$ cat config.mk
export PLATFORM = asap7
export DESIGN_NAME = sha256_pad
export DESIGN_NICKNAME = d
export VERILOG_FILES = /design/src/rtl/sha256_pad.sv
export SDC_FILE = /design/constraint.sdc
export NUM_CORES = 1
export LEC_CHECK = 0
export ABC_CLOCK_PERIOD_IN_PS = 320
export BUFFER_PORTS_ARGS = -buffer_cell BUFx2_ASAP7_75t_R
export CORE_MARGIN = 1.2
export CORE_UTILIZATION = 60
export CORNER = BC
export CTS_BUF_LIST = BUFx8_ASAP7_75t_R
export DETAILED_ROUTE_END_ITERATION = 7
export PLACE_DENSITY = 0.79
export SLEW_MARGIN = 40
export SYNTH_ARGS = -nofsm -noshare
export SYNTH_HDL_FRONTEND = slang
export SYNTH_SLANG_ARGS = --single-unit
$ cat constraint.sdc
# times in ps, capacitances in fF
create_clock -name clk -period 320 [get_ports clk]
set_clock_uncertainty 5 [all_clocks]
set_input_delay 32 -clock clk [delete_from_list [all_inputs] [get_ports clk]]
set_output_delay 32 -clock clk [all_outputs]
set_load 2 [all_outputs]
$ cat src/rtl/sha256_pad.sv
// rtl/sha256_pad.sv - SHA-256 message padder and 64-cycle block sequencer (optional SHA256_PAD_BYPASS_EN)
module sha256_pad (
    input  logic        clk,
    input  logic        reset_n,
    input  logic        m_valid,
    output logic        m_ready,
    input  logic [31:0] m_data,
    input  logic        m_last,
    input  logic [1:0]  m_bytes,
`ifdef SHA256_PAD_BYPASS_EN
    input  logic        pad_bypass,
`endif
    input  logic        hash_done,
    output logic        w_vld,
    output logic [5:0]  w_cnt,
    output logic [31:0] w_data,
    output logic        w_first,
    output logic        w_final,
    output logic        busy
);

    typedef enum logic [2:0] {
        S_IDLE,
        S_FILL,
        S_PAD,
        S_EMIT,
        S_WAIT,
        S_LEN
    } state_t;

    localparam logic [31:0] MARKER = 32'h8000_0000;

    state_t      state;
    logic [31:0] buffer [16];
    logic [63:0] bit_len;
    logic [3:0]  wi;
    logic [4:0]  pad_p;
    logic        mark_done;
    logic        first_pend;
    logic        final_pend;
    logic        len_pend;
    logic        mark_pend;

    logic        accept;
    logic        byp;
    logic        is_last;
    logic [2:0]  n_bytes;
    logic [3:0]  wi_eff;
    logic [31:0] word_in;
    logic [63:0] len_base;
    logic [63:0] len_add;

    always_comb begin
        accept   = m_valid & m_ready;
`ifdef SHA256_PAD_BYPASS_EN
        byp      = pad_bypass;
`else
        byp      = 1'b0;
`endif
        is_last  = m_last & ~byp;
        n_bytes  = (m_bytes == 2'd0) ? 3'd4 : {1'b0, m_bytes};
        wi_eff   = (state == S_IDLE) ? 4'd0 : wi;
        len_base = (state == S_IDLE) ? 64'd0 : bit_len;
        if (byp)
            len_add = 64'd0;
        else if (m_last)
            len_add = {58'd0, n_bytes, 3'b000};
        else
            len_add = 64'd32;
        // A short last word carries its own 0x80 marker right after the valid bytes.
        word_in = m_data;
        if (is_last) begin
            case (m_bytes)
                2'd1:    word_in = {m_data[31:24], 8'h80, 16'h0000};
                2'd2:    word_in = {m_data[31:16], 8'h80, 8'h00};
                2'd3:    word_in = {m_data[31:8], 8'h80};
                default: word_in = m_data;
            endcase
        end
    end

    always_ff @(posedge clk or negedge reset_n) begin
        if (!reset_n) begin
            state      <= S_IDLE;
            for (int i = 0; i < 16; i++) buffer[i] <= '0;
            bit_len    <= '0;
            wi         <= '0;
            pad_p      <= '0;
            mark_done  <= 1'b0;
            first_pend <= 1'b0;
            final_pend <= 1'b0;
            len_pend   <= 1'b0;
            mark_pend  <= 1'b0;
            m_ready    <= 1'b0;
            w_vld      <= 1'b0;
            w_cnt      <= '0;
            w_data     <= '0;
            w_first    <= 1'b0;
            w_final    <= 1'b0;
            busy       <= 1'b0;
        end else begin
            case (state)
                S_IDLE, S_FILL: begin
                    m_ready <= 1'b1;
                    if (accept) begin
                        buffer[wi_eff] <= word_in;
                        bit_len        <= len_base + len_add;
                        busy           <= 1'b1;
                        if (state == S_IDLE) begin
                            first_pend <= 1'b1;
                            final_pend <= 1'b0;
                            len_pend   <= 1'b0;
                            mark_pend  <= 1'b0;
                        end
                        if (is_last) begin
                            pad_p     <= (n_bytes == 3'd4) ? {1'b0, wi_eff} + 5'd1 : {1'b0, wi_eff};
                            mark_done <= (n_bytes != 3'd4);
                            m_ready   <= 1'b0;
                            state     <= S_PAD;
                        end else if (wi_eff == 4'd15) begin
                            // Full block: word 0 is already in the buffer, so the burst starts now.
                            final_pend <= byp & m_last;
                            w_vld      <= 1'b1;
                            w_cnt      <= '0;
                            w_data     <= buffer[0];
                            w_first    <= (state == S_IDLE) | first_pend;
                            w_final    <= byp & m_last;
                            wi         <= '0;
                            m_ready    <= 1'b0;
                            state      <= S_EMIT;
                        end else begin
                            wi    <= wi_eff + 4'd1;
                            state <= S_FILL;
                        end
                    end
                end
                S_PAD: begin
                    if (pad_p <= 5'd13) begin
                        if (!mark_done) buffer[pad_p[3:0]] <= MARKER;
                        buffer[14] <= bit_len[63:32];
                        buffer[15] <= bit_len[31:0];
                        final_pend <= 1'b1;
                        w_final    <= 1'b1;
                    end else if (pad_p <= 5'd15) begin
                        if (!mark_done) buffer[pad_p[3:0]] <= MARKER;
                        len_pend <= 1'b1;
                        w_final  <= 1'b0;
                    end else begin
                        len_pend  <= 1'b1;
                        mark_pend <= 1'b1;
                        w_final   <= 1'b0;
                    end
                    // Word 0 is never touched here: marker at p = 0 was written with the data.
                    w_vld   <= 1'b1;
                    w_cnt   <= '0;
                    w_data  <= buffer[0];
                    w_first <= first_pend;
                    wi      <= '0;
                    state   <= S_EMIT;
                end
                S_EMIT: begin
                    if (w_cnt == 6'd63) begin
                        for (int i = 0; i < 16; i++) buffer[i] <= '0;
                        w_vld      <= 1'b0;
                        w_cnt      <= '0;
                        w_data     <= '0;
                        w_first    <= 1'b0;
                        w_final    <= 1'b0;
                        first_pend <= 1'b0;
                        state      <= S_WAIT;
                    end else begin
                        w_cnt  <= w_cnt + 6'd1;
                        w_data <= (w_cnt < 6'd15) ? buffer[w_cnt[3:0] + 4'd1] : '0;
                    end
                end
                S_WAIT: begin
                    if (hash_done) begin
                        if (final_pend) begin
                            final_pend <= 1'b0;
                            len_pend   <= 1'b0;
                            mark_pend  <= 1'b0;
                            m_ready    <= 1'b1;
                            busy       <= 1'b0;
                            state      <= S_IDLE;
                        end else if (len_pend) begin
                            state <= S_LEN;
                        end else begin
                            m_ready <= 1'b1;
                            state   <= S_FILL;
                        end
                    end
                end
                S_LEN: begin
                    if (mark_pend) buffer[0] <= MARKER;
                    buffer[14] <= bit_len[63:32];
                    buffer[15] <= bit_len[31:0];
                    final_pend <= 1'b1;
                    len_pend   <= 1'b0;
                    mark_pend  <= 1'b0;
                    w_vld      <= 1'b1;
                    w_cnt      <= '0;
                    w_data     <= mark_pend ? MARKER : 32'd0;
                    w_first    <= first_pend;
                    w_final    <= 1'b1;
                    state      <= S_EMIT;
                end
                default: state <= S_IDLE;
            endcase
        end
    end

endmodule

Word-level counts from Yosys, hierarchy flattened
Index checks and enable logic that the tools add are counted.
{"block": "classes", "addsub": 5, "mul": 0, "n_div": 0, "n_lt_le_gt_ge": 8, "eq_ne": 26, "n_shift": 0, "muxes": 90, "bitwise_logic": 8, "n_reduce_logical": 30}
{"cell": "512-bit 2-to-1 mux", "n": 5}
{"cell": "416-bit case mux with 3 select lines", "n": 1}
{"cell": "512-bit bitwise mux", "n": 1}
{"cell": "496-bit AND", "n": 1}
{"cell": "496-bit NOT", "n": 1}
{"cell": "32-bit 2-to-1 mux", "n": 11}
{"cell": "32-bit demux with 4-bit select", "n": 2}
{"cell": "32-bit case mux with 4 select lines", "n": 2}
{"cell": "64-bit case mux with 4 select lines", "n": 1}
{"cell": "32-bit binary-select mux with 4-bit select", "n": 1}
{"cell": "24-bit case mux with 3 select lines", "n": 1}
{"cell": "64-bit by 6-bit adder with 64-bit output", "n": 1}
{"cell": "64-bit 2-to-1 mux", "n": 1}
{"cell": "1-bit 2-to-1 mux", "n": 33}
{"cell": "6-bit 2-to-1 mux", "n": 5}
{"cell": "24-bit 2-to-1 mux", "n": 1}
{"cell": "4-bit AND reduction", "n": 6}
{"cell": "2-bit inequality test, second input constant", "n": 11}
{"cell": "5-bit AND reduction", "n": 4}
{"cell": "3-bit 2-to-1 mux", "n": 6}
{"cell": "6-bit case mux with 3 select lines", "n": 1}
{"cell": "4-bit 2-to-1 mux", "n": 4}
{"cell": "16-bit OR", "n": 1}
{"cell": "1-bit case mux with 4 select lines", "n": 4}
{"cell": "other kinds (35)", "n": 62}
{"block": "totals", "regBits": 636, "latch_bits": 0, "ramBits": 0, "rom_bits": 0, "output_inout_bits": 43, "wordCells": 199, "memories": 0}

Longest topological paths before layout
Gate-level depths: netlist of run 1.
{"block": "logic_depth", "word_depth": 11, "ltp_mapped": 10}

Least setup slack after synthesis of run 1
OpenSTA, ideal clock, no wires.
{"block": "synth_path", "path_kind": "register to register", "start": "register state[2]", "end": "register bit_len[61]", "setup_time_ps": 14.7, "arrival_time_ps": 251.3, "required_time_ps": 300.3, "slack_ps": 49.1, "path_stages_with_launch": 9, "path_buffers": 2, "path_cell_list": "DFFASRHQNx1 BUFx6f AND3x2 BUFx6f OR4x1 OR5x1 OR5x1 OR4x1 XNOR2x2"}
{"block": "synth_between", "elab_chain_len": 3, "elab_cells_between_ends": 6, "cone_classes": "1 x add/sub; 1 x eq/ne; 1 x mux; 3 x reduce/logical"}
{"element": "from (decl)", "line_no": "33", "source": "state_t state;"}
{"element": "from (signal assigned)", "line_no": "84", "source": "state <= S_IDLE;"}
{"element": "from (signal assigned)", "line_no": "119", "source": "state <= S_PAD;"}
{"element": "from (signal assigned)", "line_no": "130", "source": "state <= S_EMIT;"}
{"element": "3-bit zero test / 3-bit by 1-bit == test with 1-bit output (equally long branches)", "line_no": "63, 102"}
{"element": "64-bit 2-to-1 mux / 2-bit OR reduction (equally long branches)", "line_no": "63, 102"}
{"element": "64-bit by 6-bit adder with 64-bit output / 2-bit AND reduction (equally long branches)"}
{"element": "to (signal assigned)", "line_no": "107", "source": "bit_len <= len_base + len_add;"}
{"element": "to (decl)", "line_no": "35", "source": "logic [63:0] bit_len;"}
Parallel ways exist; a longest one is shown, timed or not.
A chain may end at the register's enable or synchronous reset.

Worst setup path after layout of run 1
{"block": "layout_path", "start": "register w_cnt[0]", "end": "register w_data[17]"}
{"block": "layout_between", "elab_chain_len": 8, "elab_cells_between_ends": 10, "cone_classes": "1 x add/sub; 1 x order compare; 1 x eq/ne; 6 x mux; 1 x bitwise"}
{"element": "from (decl)", "line_no": "15", "source": "output logic [5:0] w_cnt,"}
{"element": "from (signal assigned)", "line_no": "172", "source": "w_cnt <= w_cnt + 6'd1;"}
{"element": "4-bit by 1-bit adder with 4-bit output", "line_no": "173", "source": "w_data <= (w_cnt < 6'd15) ? buffer[w_cnt[3:0] + 4'd1] : '0;"}
{"element": "4-bit NOT with 5-bit output (implied by the code)", "line_no": "173"}
{"element": "32-bit binary-select mux with 4-bit select", "line_no": "173"}
{"element": "32-bit 2-to-1 mux (implied by the code) (2 in a row)", "line_no": "173"}
{"element": "32-bit 2-to-1 mux", "line_no": "173"}
{"element": "32-bit 2-to-1 mux *", "line_no": "162", "source": "if (w_cnt == 6'd63) begin"}
{"element": "32-bit case mux with 4 select lines *", "line_no": "102", "source": "case (state)"}
{"element": "to (signal assigned)", "line_no": "125", "source": "w_data <= buffer[0];"}
{"element": "to (signal assigned)", "line_no": "156", "source": "w_data <= buffer[0];"}
{"element": "to (signal assigned)", "line_no": "173"}
{"element": "to (decl)", "line_no": "16", "source": "output logic [31:0] w_data,"}
Mark *: on every way between the ends. The rest lies on a longest branch, timed or not. The select of a mux whose other input is x is not followed.

==> results of run 1 <==
## routing by layer
metal / track usage (%) / up-vias
M1: - / 12800
M2: 39.7 / 21500
M3: 33.7 / 4756
M4: 5.78 / 498
M5: 4.12 / 24
M6: 0 / 2
M7: 0.0723 / -
## report_power, final
part,internal (mW),switching (mW)
logic,2.86,4.67
clock network,1.31,1.11
registers,3.36,0.813
## registers in the layout (all words and copies together), names as in the netlist, 3 cells and up
register  cells
w_cnt         6
pad_p         5
state         3
buffer      512
w_data       32
bit_len      61
wi            4
## final timing paths
| path | start | to | slack (ps) | cells after the start |
|---|---|---|---|---|
| setup / recovery | w_cnt[0] | w_data[17] | -26 | 8 |
| hold / removal | reset_n | buffer[205] | 1 | 4 |
| setup reg to reg | w_cnt[0] | w_data[17] | -26 | 8 |
| hold reg to reg | buffer[410] | buffer[410] | 33 | 1 |
| max in group asynchronous | reset_n | w_data[29] | 213 | 5 |
| min in group clk | m_data[9] | buffer[9] | 6 | 4 |
## cells in the final DEF, fill, tap and decap left out, drive strengths merged
| master | instances |
|---|---|
| OAI21 | 40 |
| NOR3 | 7 |
| OR2 | 45 |
| OA222 | 1 |
| AND4 | 14 |
| AOI211 | 2 |
| NAND2 | 366 |
| NOR2 | 64 |
| XNOR2 | 58 |
| XOR2 | 2 |
| AO221 | 14 |
| OA21 | 54 |
| DFFASRHQN | 633 |
| AOI21 | 25 |
| OR4 | 60 |
| NAND3 | 2 |
| BUF | 414 |
| AND2 | 32 |
| OAI22 | 436 |
| OR3 | 174 |
| AO22 | 30 |
| AND3 | 59 |
| AO32 | 74 |
| OA211 | 266 |
| AND5 | 3 |
| OR5 | 26 |
| AO33 | 20 |
| AOI22 | 30 |
| TIEHI | 633 |
| FA | 1 |
| INV | 399 |
| AO31 | 1 |
| OA22 | 9 |
| AO21 | 111 |
## cell families after synthesis
group	Yosys count	share of synthesized area (%)
and+or+nand+nor	852	15.1
other	1	0.00859
DFF	633	47.1
xor gates and xnor gates	60	1.89
AOI/OAI and AO/OA	1113	27.8
buffers and inverters	700	8.05
adders and majority gates	1	0.0401
## critical path, stage by stage, from the launching register on
cell         delay, ps
DFFASRHQNx1         45
BUFx10              27
INVx2               15
BUFx4f              26
OA211x2             67
OR3x1               21
AO21x1              17
AO33x2              28
OA21x2              17
## through the flow
step / power [mW] / hold WS (ps)
2_1_floorplan: 10.2 / 10.1
3_3_place_gp: 11.4 / 32.8
3_5_place_dp: 11.5 / 32.9
4_1_cts: 13.9 / 0.451
5_1_grt: 14.4 / 1.49
6_report: 14.1 / 1.31
## layout make-up
type	instances	area (um2)
fill	4160	272
tap	268	7.81
sequential	633	240
clock buffer	91	15.9
timing repair buffer	323	30.1
tie	633	27.7
multi-input combinational	2026	228
inverter	369	16.2
clock inverter	30	1.78
## what timing repair did
item                                    CTS  global route
hold buffers                            104             0
hold endpoints to repair                201             0
endpoints found under the setup margin    1            14
pin swaps                                 0            11
resized for setup                         2             8
==> out/results.ini, run 1 <==
[run_status]
outcome=finished, violations left
failed_checks=negative setup slack

[placed_design]
detailed_place.area_um2=541
hpwl_um=9100
numPortBuffers=81
numPlacedInstances=4145
finalWeightedCongestion=0.642
dp_worst_setup_slack_ps=18.6

[sta]
report.final.hold_viol_count=0
fmax_mhz=2890
timing_worst_slew_pin_value_ps=206
fin_ws_ps=-25.9
period_utilization_post_route_pct=108
grt_setup_unrepaired=false
setup_total_negative_slack_ps=-323
timing_max_transition_violations_final=0
setup_viol=47
min_period_ps=346
slew-limit-headroom_pct=35.7

[detailed_routing]
final_antenna_net_count=0
detail_route.wl_per_cell_um=3.29
detailedRoute.firstIterationViolations=1414
top_layer_used_by_detailed_routing=M7
routed-wl-m4_um=2870
drt-pass1-iter-count=6
m3WireLength_um=6980
routed_wl_um=14400
detail_route.vias_per_cell=9.05
route.layer.m2.wl_um=3970
remaining_drc_errors=0
dr_total_vias=39600

[die]
std_cell_rows=107
die_y_um=31.5
coreArea_um2=839
initial_utilization_pct=60.7
boundaryPins=82
die_w_um=31.5
area_of_the_die_um2=994

[final_layout]
stdcell_count=4373
finalNetCount=4099
synthToLayoutAreaGrowth_pct=11.5
insertedDiodeCount=0
final_design_area_no_fill_um2=568
layout-drive-gt1-share_pct=22.5
fin_util_pct=67.6

[clocking]
cts.path.max_buffers=3
clock_tree.htree_level_count=3
cts.reportedPaths.clkPinSlew_ps=12
clk-insertion-delay-late_ps=74
cts_root_buffer_type=BUFx8
post-cts-setup-buffers=0
cts_made_buffers=73
cts_sinks=633
tritoncts_clock_tree=built

[worst_setup_path]
category_of_the_critical_setup_timing_path=reg2reg
critPathLaunchType=flip-flop
critical_path_peak_fanout=89
critical_path_endpoint_category=flip-flop
cp_data_required_time_ps=380
worst-endpoint-arrival_ps=406

[logic_synthesis]
postSynth.topFlopCell=DFFASRHQNx1
synth-seq-cells=633
synth_top_cell_area_share_pct=47.1
post_synth.cell_area_avg_um2=0.152
synthesis.yosys.warnings=1
netlist_instances=3360
mappedNetlistArea_um2=509
synth_most_common_cell=DFFASRHQNx1
synth_async_sr_flop_share_pct=100
synth.cells.most_frequent=DFFASRHQNx1 (633), OAI22x1 (436), INVx1 (369)
yosys.area.top_type=DFFASRHQNx1
netlist_top_cells_area=DFFASRHQNx1 (47%), OAI22x1 (12%), NAND2x1 (6.3%), OA211x2 (6.1%), BUFx2 (4.1%)
synth_cell_types=38
synth_seq_area_share_pct=47.1

[pwr]
cellPowerDensity_nw_per_um2=24900
leakagePower_nw=261
ir_worst_vdd_uv=15600

[grt]
grt_start_max_net_pins=103
grt_overflow=0
first_global_vias=33100
wire_length_of_the_first_global_routing_pass_um=20800
globalRouteTotalUtil_pct=16.9

[worst_hold_path]
min-delay-path-class=in2async

[run]
drv.max_cap_violation_count=0

Note: power is estimated with default switching activity, not from simulation.
==> inputs of run 2 (changes only) <==
Settings changed: ABC_CLOCK_PERIOD_IN_PS 320 to 294, CORE_UTILIZATION 60 to 58, PLACE_DENSITY 0.79 to 0.8.
Clock period 320 ps to 294 ps, I/O delays scaled along.
==> out/results.ini, run 2 (same netlist as run 1, synthesis figures left out) <==
[sta]
fin_ws_ps=-3.92  ; was -25.9 ps
report.final.hold_viol_count=0  ; unchanged
timing_worst_slew_pin_value_ps=188  ; was 206 ps
min_period_ps=298  ; was 346 ps
setup_viol=9  ; was 47
period_utilization_post_route_pct=101  ; was 108%
fmax_mhz=3360  ; was 2890 MHz
grt_setup_unrepaired=true  ; was false
slew-limit-headroom_pct=41.2  ; was 35.7%
timing_max_transition_violations_final=0  ; unchanged

[die]
die_w_um=32.0  ; was 31.5 um
initial_utilization_pct=58.6  ; was 60.7%
boundaryPins=82  ; unchanged
die_y_um=32.0  ; was 31.5 um
coreArea_um2=869  ; was 839 um2
std_cell_rows=109  ; was 107
area_of_the_die_um2=1030  ; was 994 um2

[worst_setup_path]
reg2reg_setup_slack_ps=-4  ; was -26 ps
critical_path_peak_fanout=87  ; was 89
cp_data_required_time_ps=356  ; was 380 ps
critPathLaunchType=flip-flop  ; unchanged
critical_path_endpoint_category=flip-flop  ; unchanged
rr_endpoint=w_data[2]  ; was w_data[17]
reg2reg_depth=7  ; was 8
category_of_the_critical_setup_timing_path=reg2reg  ; unchanged
worst-endpoint-arrival_ps=360  ; was 406 ps
r2r-start=w_cnt[1]  ; was w_cnt[0]

[final_layout]
fill_cells=4278  ; was 4,160
regMostFlops=buffer  ; unchanged
most-common-layout-cells=DFFASRHQNx1 (633), TIEHIx1 (633), OAI22x1 (436), INVx1 (387), NAND2x1 (362)  ; was DFFASRHQNx1 (633), TIEHIx1 (633), OAI22x1 (436), INVx1 (382), NAND2x1 (366)
final_design_area_no_fill_um2=578  ; was 568 um2
finalNetCount=4200  ; was 4,099
flip_flop_count_of_the_largest_register_all_copies_and_words_added=512  ; unchanged
largest_registers=buffer (512), bit_len (61), w_data (32)  ; unchanged
synthToLayoutAreaGrowth_pct=13.4  ; was 11.5%
insertedDiodeCount=0  ; unchanged
layout-drive-gt1-share_pct=24.4  ; was 22.5%

[grt]
wire_length_of_the_first_global_routing_pass_um=20700  ; was 20,800 um
grt_start_max_net_pins=90  ; was 103
grt_overflow=0  ; unchanged
globalRouteTotalUtil_pct=16.1  ; was 16.9%
first_global_vias=33200  ; was 33.1k

[pwr]
leakagePower_nw=273  ; was 261 nW
ir_worst_vdd_uv=14100  ; was 15,600 uV
total_power_mw=15.6  ; was 14.1 mW
cellPowerDensity_nw_per_um2=27100  ; was 24,900 nW/um2

[clocking]
cts_made_buffers=75  ; was 73
cts.path.max_buffers=3  ; unchanged
tritoncts_clock_tree=built  ; unchanged
cts_sinks=633  ; unchanged
cts_root_buffer_type=BUFx8  ; unchanged
cts.reportedPaths.clkPinSlew_ps=12  ; about the same
clk-insertion-delay-late_ps=72  ; was 74 ps
clock_tree.htree_level_count=3  ; unchanged

[detailed_routing]
drt-pass1-iter-count=6  ; unchanged
final_antenna_net_count=0  ; unchanged
dr_total_vias=39900  ; was 39.6k
routed_wl_um=14200  ; was 14,400 um
remaining_drc_errors=0  ; unchanged
detailedRoute.firstIterationViolations=1438  ; was 1,414
detail_route.vias_per_cell=8.90  ; was 9.05
detail_route.wl_per_cell_um=3.18  ; was 3.29 um

[run_status]
outcome=finished, violations left  ; unchanged
failed_checks=negative setup slack  ; unchanged

[run]
drv.max_cap_violation_count=0  ; unchanged

[placed_design]
detailed_place.area_um2=550  ; was 541 um2
numPortBuffers=81  ; unchanged
hpwl_um=9450  ; was 9100 um
finalWeightedCongestion=0.616  ; was 0.642

[worst_hold_path]
min-delay-path-class=in2async  ; unchanged

## run 2: cell count changes in the layout (fill, tap and decap cells not counted), moves of 2 or more
cell,previous run,this run
BUFx2,184,187
INVx1,382,387
BUFx3,81,167
NAND2x1,366,362
BUFx6f,49,60
INVx3,8,3
NAND2x2,0,4
OR3x2,0,2
OR3x1,174,172
## run 2: worst max path at each step
stage,endpoint,slack (ps),start,cells after the start
after global placement,buffer[139],4,state[1],8
after CTS,buffer[132],1,state[1],8
after floorplan,bit_len[61],23,state[2],8
final,w_data[2],-4,w_cnt[1],7
after global routing,buffer[130],-0.7,state[1],8
after detailed placement,w_data[23],13,w_cnt[1],9
## run 2: worst max-delay path, cell delays in order (launching register included)
cell	delay [ps]
DFFASRHQNx1	45
BUFx6f	21
BUFx12f	20
OA211x2	54
OR3x1	24
AO21x1	17
AO33x2	30
OA21x2	18
## run 2: layout make-up
class                      instances  area (um2)  share of cell area, %
timing repair buffer             422        39.1                   6.76
multi-input combinational       2026         229                   39.6
inverter                         369        16.2                   2.81
sequential                       633         240                   41.5
tap                              273        7.96                   1.38
tie                              633        27.7                   4.79
clock inverter                    34        2.23                  0.386
clock buffer                      91        15.9                   2.76
## run 2: routing by layer
metal | routed length [um] | part of all wire (%) | GRT usage [%]
M4 | 2810 | 20 | 5.39
M6 | 15 | 0.11 | 0.0359
M2 | 4040 | 28 | 38.5
M7 | 0 | 0 | 0
M3 | 6960 | 49 | 32.4
M5 | 411 | 2.9 | 3.15
## run 2: where the power goes
part / leakage, nW / switching [mW] / total [mW] / internal (mW)
logic: 193 / 5.16 / 8.53 / 3.36
registers: 65.0 / 0.814 / 4.47 / 3.66
clock network: 15.0 / 1.21 / 2.64 / 1.43
## run 2: repair_timing
action | CTS | global route
pin swaps | 0 | 3
resized for setup | 5 | 9
cloned | 1 | 1
setup endpoints to repair | 2 | 22
hold buffers | 107 | 0
setup buffers | 3 | 3
endpoints found under the hold margin | 239 | 0
## run 2: stage by stage
| stage | hold WS (ps) | TNS, ps | worst slack, ps | util (%) | std cells |
|---|---|---|---|---|---|
| 2_1_floorplan | 7.50 | 0 | 23.1 | - | 3992 |
| 3_3_place_gp | 32.6 | 0 | 4.13 | 63.3 | 4241 |
| 3_5_place_dp | 32.7 | 0 | 13.5 | 63.3 | 4241 |
| 4_1_cts | 0.391 | 0 | 1.39 | 66.3 | 4477 |
| 5_1_grt | 1.97 | -1.09 | -0.676 | 66.5 | 4481 |
| 6_report | 4.24 | -7.92 | -3.92 | 66.5 | 4481 |
==> inputs of run 3 (changes only) <==
Settings changed: REMOVE_ABC_BUFFERS from default to 1.
==> out/results.ini, run 3 (same netlist as run 1, synthesis figures left out) <==
[detailed_routing]
routed_wl_um=14300  ; was 14,200 um
routed-wl-m4_um=3000  ; was 2810 um
detail_route.wl_per_cell_um=3.18  ; about the same
m3WireLength_um=6800  ; was 6960 um
final_antenna_net_count=0  ; unchanged
dr_total_vias=39600  ; was 39.9k
detailedRoute.firstIterationViolations=1289  ; was 1,438
route.layer.m2.wl_um=3900  ; was 4040 um
drt-pass1-iter-count=6  ; unchanged
detail_route.vias_per_cell=8.82  ; was 8.90
remaining_drc_errors=0  ; unchanged

[final_layout]
insertedDiodeCount=0  ; unchanged
most-common-layout-cells=DFFASRHQNx1 (633), TIEHIx1 (633), OAI22x1 (436), INVx1 (391), NAND2x1 (363)  ; was DFFASRHQNx1 (633), TIEHIx1 (633), OAI22x1 (436), INVx1 (387), NAND2x1 (362)
largest_registers=buffer (512), bit_len (61), w_data (32)  ; unchanged
layout-drive-gt1-share_pct=24.5  ; was 24.4%
synthToLayoutAreaGrowth_pct=13.5  ; was 13.4%
flip_flop_count_of_the_largest_register_all_copies_and_words_added=512  ; unchanged
regMostFlops=buffer  ; unchanged
fin_util_pct=66.5  ; about the same
finalNetCount=4205  ; was 4,200
final_design_area_no_fill_um2=578  ; about the same

[worst_setup_path]
slowest_delay_ps=45  ; was 54 ps
cp_cell_sequence=BUFx6f -> BUFx6f -> BUFx12f -> NAND2x1 -> OA211x2 -> OR3x1 -> OA211x2 -> OAI21x1 -> AOI22x1  ; was BUFx6f -> BUFx12f -> OA211x2 -> OR3x1 -> AO21x1 -> AO33x2 -> OA21x2
cp_data_required_time_ps=343  ; was 356 ps
critical_path_endpoint_category=flip-flop  ; unchanged
worst_path_dominant_cell_family=buffers and inverters  ; was compound AO/OA/AOI/OAI gates
critical_path.n_buffers_inverters=3  ; was 2
category_of_the_critical_setup_timing_path=reg2reg  ; unchanged
critical_path_peak_fanout=72  ; was 87
critical_path.slowest_cell=DFFASRHQNx1  ; was OA211x2
worst-endpoint-arrival_ps=359  ; was 360 ps
critPathLaunchType=flip-flop  ; unchanged

[sta]
timing_worst_slew_pin_value_ps=170  ; was 188 ps
fmax_mhz=3230  ; was 3360 MHz
slew-limit-headroom_pct=46.8  ; was 41.2%
setup_viol=5  ; was 9
period_utilization_post_route_pct=105  ; was 101%
min_period_ps=310  ; was 298 ps
fin_ws_ps=-15.8  ; was -3.92 ps
timing_max_transition_violations_final=0  ; unchanged
report.final.hold_viol_count=0  ; unchanged
setup_total_negative_slack_ps=-45.3  ; was -7.92 ps

[clocking]
clk-insertion-delay-late_ps=73  ; was 72 ps
cts_root_buffer_type=BUFx8  ; unchanged
clock_tree.htree_level_count=3  ; unchanged
cts_sinks=633  ; unchanged
cts.reportedPaths.clkPinSlew_ps=12  ; about the same
cts_made_buffers=74  ; was 75
tritoncts_clock_tree=built  ; unchanged
cts.path.max_buffers=3  ; unchanged

[die]
boundaryPins=82  ; unchanged
std_cell_rows=109  ; unchanged
area_of_the_die_um2=1030  ; unchanged
initial_utilization_pct=58.6  ; unchanged
coreArea_um2=869  ; unchanged
die_w_um=32.0  ; unchanged
die_y_um=32.0  ; unchanged

[run_status]
failed_checks=negative setup slack  ; unchanged
outcome=finished, violations left  ; unchanged

[grt]
first_global_vias=33900  ; was 33.2k
grt_start_max_net_pins=73  ; was 90
globalRouteTotalUtil_pct=16.3  ; was 16.1%
grt_overflow=0  ; unchanged
wire_length_of_the_first_global_routing_pass_um=20800  ; was 20,700 um

[pwr]
leakagePower_nw=274  ; was 273 nW
cellPowerDensity_nw_per_um2=27000  ; was 27,100 nW/um2
total_power_mw=15.6  ; about the same
ir_worst_vdd_uv=13700  ; was 14,100 uV

[run]
drv.max_cap_violation_count=0  ; unchanged

[worst_hold_path]
min-delay-path-class=in2async  ; unchanged

[placed_design]
numPortBuffers=81  ; unchanged
hpwl_um=9660  ; was 9450 um
detailed_place.area_um2=551  ; was 550 um2
finalWeightedCongestion=0.634  ; was 0.616

-- run 3: cell count changes in the layout (fill, tap and decap cells not counted), sizes merged --
cell     before  now
BUF         513  518
CKINVDC       1    0
INV         402  407
-- run 3: area by class of cell --
cell class / instances / area (um2)
clock buffer: 90 / 15.7
clock inverter: 38 / 2.07
fill: 4275 / 291
inverter: 369 / 16.2
multi-input combinational: 2026 / 229
sequential: 633 / 240
tap: 273 / 7.96
tie: 633 / 27.7
timing repair buffer: 428 / 40.0
-- run 3: layer usage --
metal  global-route usage [%]  vias to the layer above  part of all wire (%)
M7                          0                        -                     0
M6                          0                        0                 0.028
M5                       3.89                       10                   3.9
M4                       6.48                      498                    21
M3                       32.1                     4648                    48
M2                       37.8                    21500                    27
M1                          -                    13000                     -
-- run 3: power by group --
group          switching, mW  total, mW  internal (mW)
registers              0.803       4.46           3.66
clock network           1.21       2.62           1.41
logic                   5.19       8.54           3.35
total                   7.20       15.6           8.42
-- run 3: worst register-to-register path, stage by stage (launching register included) --
cell and delay, ps:
DFFASRHQNx1 45, BUFx6f 22, BUFx6f 27, BUFx12f 33, NAND2x1 84, OA211x2 24
OR3x1 13, OA211x2 20, OAI21x1 8, AOI22x1 13
-- run 3: final timing paths --
kind	slack (ps)	depth (start not counted)	start	endpoint
worst min register to register	33	1	buffer[400]	buffer[400]
max in group asynchronous	201	6	reset_n	buffer[39]
min in group clk	4	5	m_data[20]	buffer[52]
worst max-delay path	-16	9	w_cnt[1]	w_data[25]
worst min-delay path	4	4	reset_n	buffer[334]
worst max register to register	-16	9	w_cnt[1]	w_data[25]
-- run 3: repair_timing --
item / CTS / global route
endpoints found under the setup margin: 1 / 22
hold buffers: 117 / 0
pin swaps: 0 / 0
cloned: 0 / 0
hold endpoints to repair: 209 / 0
gates resized for setup: 0 / 4
setup buffers: 0 / 0
-- run 3: through the flow --
step | std cells | hold WS (ps) | setup WS (ps)
global route | 4490 | 1.57 | -1.85
floorplan | 3661 | 7.50 | -1435
detailed placement | 4244 | 32.0 | 14.5
global placement | 4244 | 32.9 | 16.0
CTS | 4488 | 0.120 | 4.41
finish | 4490 | 4.09 | -15.8
